File: config.mk
export PLATFORM = ihp-sg13g2
export DESIGN_NAME = te
export DESIGN_NICKNAME = d
export VERILOG_FILES = /design/src/rtl/te_pkg.sv /design/src/rtl/te_down_counter.sv /design/src/rtl/te.sv
export SDC_FILE = /design/constraint.sdc
export NUM_CORES = 1
export LEC_CHECK = 0
export BUFFER_PORTS_ARGS = -buffer_cell sg13g2_buf_2
export CORE_AREA = 18 18 81 84
export DETAILED_ROUTE_END_ITERATION = 8
export DIE_AREA = 0 0 99 102
export PLACE_DENSITY_LB_ADDON = 0.12
export SYNTH_ARGS = -nofsm -noshare
export SYNTH_HDL_FRONTEND = slang
export SYNTH_SLANG_ARGS = --single-unit
export TNS_END_PERCENT = 50
File: constraint.sdc
create_clock -name clk -period 0.9 [get_ports clk]
set_input_delay 0.18 -clock clk [delete_from_list [all_inputs] [get_ports clk]]
set_output_delay 0.18 -clock clk [all_outputs]
set_load 0.01 [all_outputs]
File: src/rtl/te_pkg.sv
// Shared constants for the temporal encoder.
// Default delay-code width used by te and its counter.
package te_pkg;

  localparam int unsigned TE_BITS_DEF = 4;

endpackage

File: src/rtl/te_down_counter.sv
// Loadable down-counter for the temporal encoder.
// term_o flags the last cycle of a pending delay.
module te_down_counter
  import te_pkg::*;
#(
  parameter int unsigned BITS = TE_BITS_DEF
) (
  input  logic            clk,
  input  logic            rst,
  input  logic            load_i,
  input  logic            dec_i,
  input  logic [BITS-1:0] din_i,
  output logic [BITS-1:0] cnt_o,
  output logic            term_o
);

  logic [BITS-1:0] cnt_q;
  logic [BITS-1:0] cnt_d;

  always_comb begin
    cnt_d = cnt_q;
    if (load_i) begin
      cnt_d = din_i;
    end else if (dec_i && (cnt_q != '0)) begin
      cnt_d = cnt_q - 1'b1;
    end
  end

  always_ff @(posedge clk) begin
    if (rst) begin
      cnt_q <= '0;
    end else begin
      cnt_q <= cnt_d;
    end
  end

  assign cnt_o  = cnt_q;
  assign term_o = (cnt_q == {{(BITS-1){1'b0}}, 1'b1});

endmodule

File: src/rtl/te.sv
// Temporal encoder: replays each tin level change on tout
// din clock cycles after the edge that samples it.
module te
  import te_pkg::*;
#(
  parameter int unsigned BITS = TE_BITS_DEF
) (
  input  logic            clk,
  input  logic            rst,
  input  logic            tin,
  input  logic [BITS-1:0] din,
  output logic            tout
);

  logic            tout_q;
  logic            tout_d;
  logic            busy_q;
  logic            busy_d;
  logic            load;
  logic            dec;
  logic            term;
  logic [BITS-1:0] cnt;

  te_down_counter #(
    .BITS (BITS)
  ) u_cnt (
    .clk    (clk),
    .rst    (rst),
    .load_i (load),
    .dec_i  (dec),
    .din_i  (din),
    .cnt_o  (cnt),
    .term_o (term)
  );

  // tin and din are only looked at while idle
  always_comb begin
    tout_d = tout_q;
    busy_d = busy_q;
    load   = 1'b0;
    dec    = 1'b0;
    if (!busy_q) begin
      if (tin != tout_q) begin
        if (din == '0) begin
          tout_d = tin;
        end else begin
          load   = 1'b1;
          busy_d = 1'b1;
        end
      end
    end else if (term) begin
      tout_d = ~tout_q;
      busy_d = 1'b0;
    end else begin
      dec = 1'b1;
    end
  end

  always_ff @(posedge clk) begin
    if (rst) begin
      tout_q <= 1'b0;
      busy_q <= 1'b0;
    end else begin
      tout_q <= tout_d;
      busy_q <= busy_d;
    end
  end

  assign tout = tout_q;

endmodule

==> impl_metrics.ini <==
[route]
metal4_length_um = 0
metal3_length_um = 636
wirelength_mm = 1.40
drt_iter0_drc = 29
wirelength_metal2_um = 765
drc_errors = 0
avgRoutedWirePerCell_um = 20.0
ant_nets = 0
firstDrtPassIters = 2
num_vias = 362
avgViaCountPerCell = 5.17

[worst_setup_path]
critPathTopFamily = simple AND/OR/NAND/NOR gates
cp-end-kind = flop
cp.arrival_ps = 830
slowest_stage = or3_2
cp_data_required_time_ps = 900
critPathBufInv = 0
slowest_delay_ps = 200
path_cells = xnor2_1 > or3_2 > a221oi_1
cp_max_fo = 3
start_kind = flop
path_class = reg2reg

[sta]
layout_setup_ws_ps = 70.2
hold_violations = 0
setup-violations-final = 0
finalCritPeriodShare_pct = 92.2
drv_fanout = 0
slew_headroom_pct = 92.0
fin_worst_hold_slack_ps = 203
rsz0062_at_grt = true
final_max_slew_viol_count = 0
period_minus_slack_ps = 830
fin_skew_ps = 2.43
fmax_mhz = 1210
worst_pin_slew_ps = 200

[global_routing]
grt_pass1_wl_mm = 2.27
grt_antenna_before_repair = 0
grt_max_degree = 7
grt_usage_pct = 2.24
overflow = 0
first_global_vias = 391

[place]
port_buffers = 7
placed_area_sq_um = 840
globalplace.congestion = 0.472
place_hpwl_mm = 1.18
dp_slack_ps = -35.6

[clock_network]
htree_levels = 1
clockBufferDepth = 2
path_clk_slew_ps = 40
cts_tree = built
numCtsBuffers = 3
clk_latency_ps = 150
clock-sinks = 6
cts_root_buffer = buf_2
postCtsSetupRepairBufs = 0

[pwr]
leakage_uw = 0.194
ir_drop_mv = 3.89
p_per_area_nw_per_um2 = 781
power.total_uw = 687

[yosys]
muxShareOfSynthArea_pct = 0
yosys.area_share.simple_pct = 32.5
synth_comb_area_leader = simple AND/OR/NAND/NOR gates
synth-seq-area-share_pct = 45.0
synthDistinctLibCells = 18
yosys_warnings = 1
syn_area_sq_um = 653
synth_compound_area_share_pct = 17.5
synthCells = 43
synth-seq-cells = 6
synth.avg_cell_area_sq_um = 15.2
yosys.area_share.xor_xnor_pct = 2.22

[cells_and_area]
finalNetCount = 79
drive_above_1_share_pct = 21.4
layout_common_cells = buf_1, buf_2, nor2_1
syn_to_final_growth_pct = 34.7
final_common_cell = buf_1
fin_area_sq_um = 880
num_antenna_cells = 0

[die]
die-area_sq_um = 10100
die_w_um = 99
fp.dieH_um = 102
core_area_sq_um = 4010
row_count = 17
pin_count = 8
tap_cells = 0
initial_core_util_pct = 16.3

[hold_path]
hold_class = in2reg

[run]
maxCapViolCount = 0

[status]
outcome = finished, final reports clean
## layout make-up
| cell class | instances | area, sq um |
|---|---|---|
| tie | 6 | 43.5 |
| clock buffer | 3 | 27.2 |
| multi-input combinational | 34 | 354 |
| fill | 307 | 3130 |
| inverter | 2 | 10.9 |
| sequential | 6 | 294 |
| timing repair buffer | 19 | 151 |
## cell usage after synthesis
library cell | instances | area, sq um
nor4_2 | 1 | 21.8
o21ai_1 | 2 | 18.1
nor3_2 | 1 | 16.3
a221oi_1 | 2 | 29.0
and2_1 | 1 | 9.07
or3_2 | 1 | 14.5
nor3_1 | 4 | 36.3
tiehi | 1 | 7.26
nand3b_1 | 1 | 12.7
dfrbpq_1 | 6 | 294
nor2b_1 | 2 | 18.1
nor2_1 | 8 | 58.1
a21oi_1 | 5 | 45.4
nand2b_1 | 2 | 18.1
nand2_1 | 1 | 7.26
xnor2_1 | 1 | 14.5
a22oi_1 | 2 | 21.7
inv_1 | 2 | 10.9
## metrics by stage
stage,instances,setup TNS [ps],util (%)
after global placement,67,-68.1,21.0
after CTS,70,0,21.6
after floorplan,48,0,-
after global routing,70,-0.282,21.9
after detailed placement,67,-103,21.0
final,70,0,21.9
## where the power goes
group / total, uW / switching, uW / internal [uW]
sequential: 410 / 11.0 / 399
clock: 132 / 66.1 / 65.6
combinational: 146 / 80.0 / 65.6
## state kept, by name (all words and copies together) (netlist names)
register / count
u_cnt.cnt_o: 4
busy_q: 1
tout: 1
## what timing repair did
item | in CTS | in global routing
hold buffers | 0 | 0
setup endpoints to repair | 0 | 3
gates resized for setup | 0 | 2
## layer usage
layer   up-vias  global-route usage [%]  part of all wire [%]
Metal5        -                       0                     0
Metal2      154                    5.27                    55
Metal1      208                       -                     -
Metal3        0                    3.83                    45
Metal4        0                       0                     0
## logic make-up (layout without fill, tap and decap cells)
family                    count (synthesis)  after routing
AOI/OAI and AO/OA                        11             11
xor gates and xnor gates                  1              1
buffers and inverters                     2             24
DFF                                       6              6
other                                     1              6
and+or+nand+nor                          22             22
## final timing paths
path,slack [ps],to,startpoint,cells after the start
worst min register to register,420,tout,tout,3
worst max register to register,70,u_cnt.cnt_o[1],tout,3
worst min-delay path,200,u_cnt.cnt_o[3],rst,2
worst max-delay path,70,u_cnt.cnt_o[1],tout,3
Note: power is estimated with default switching activity, not from simulation.
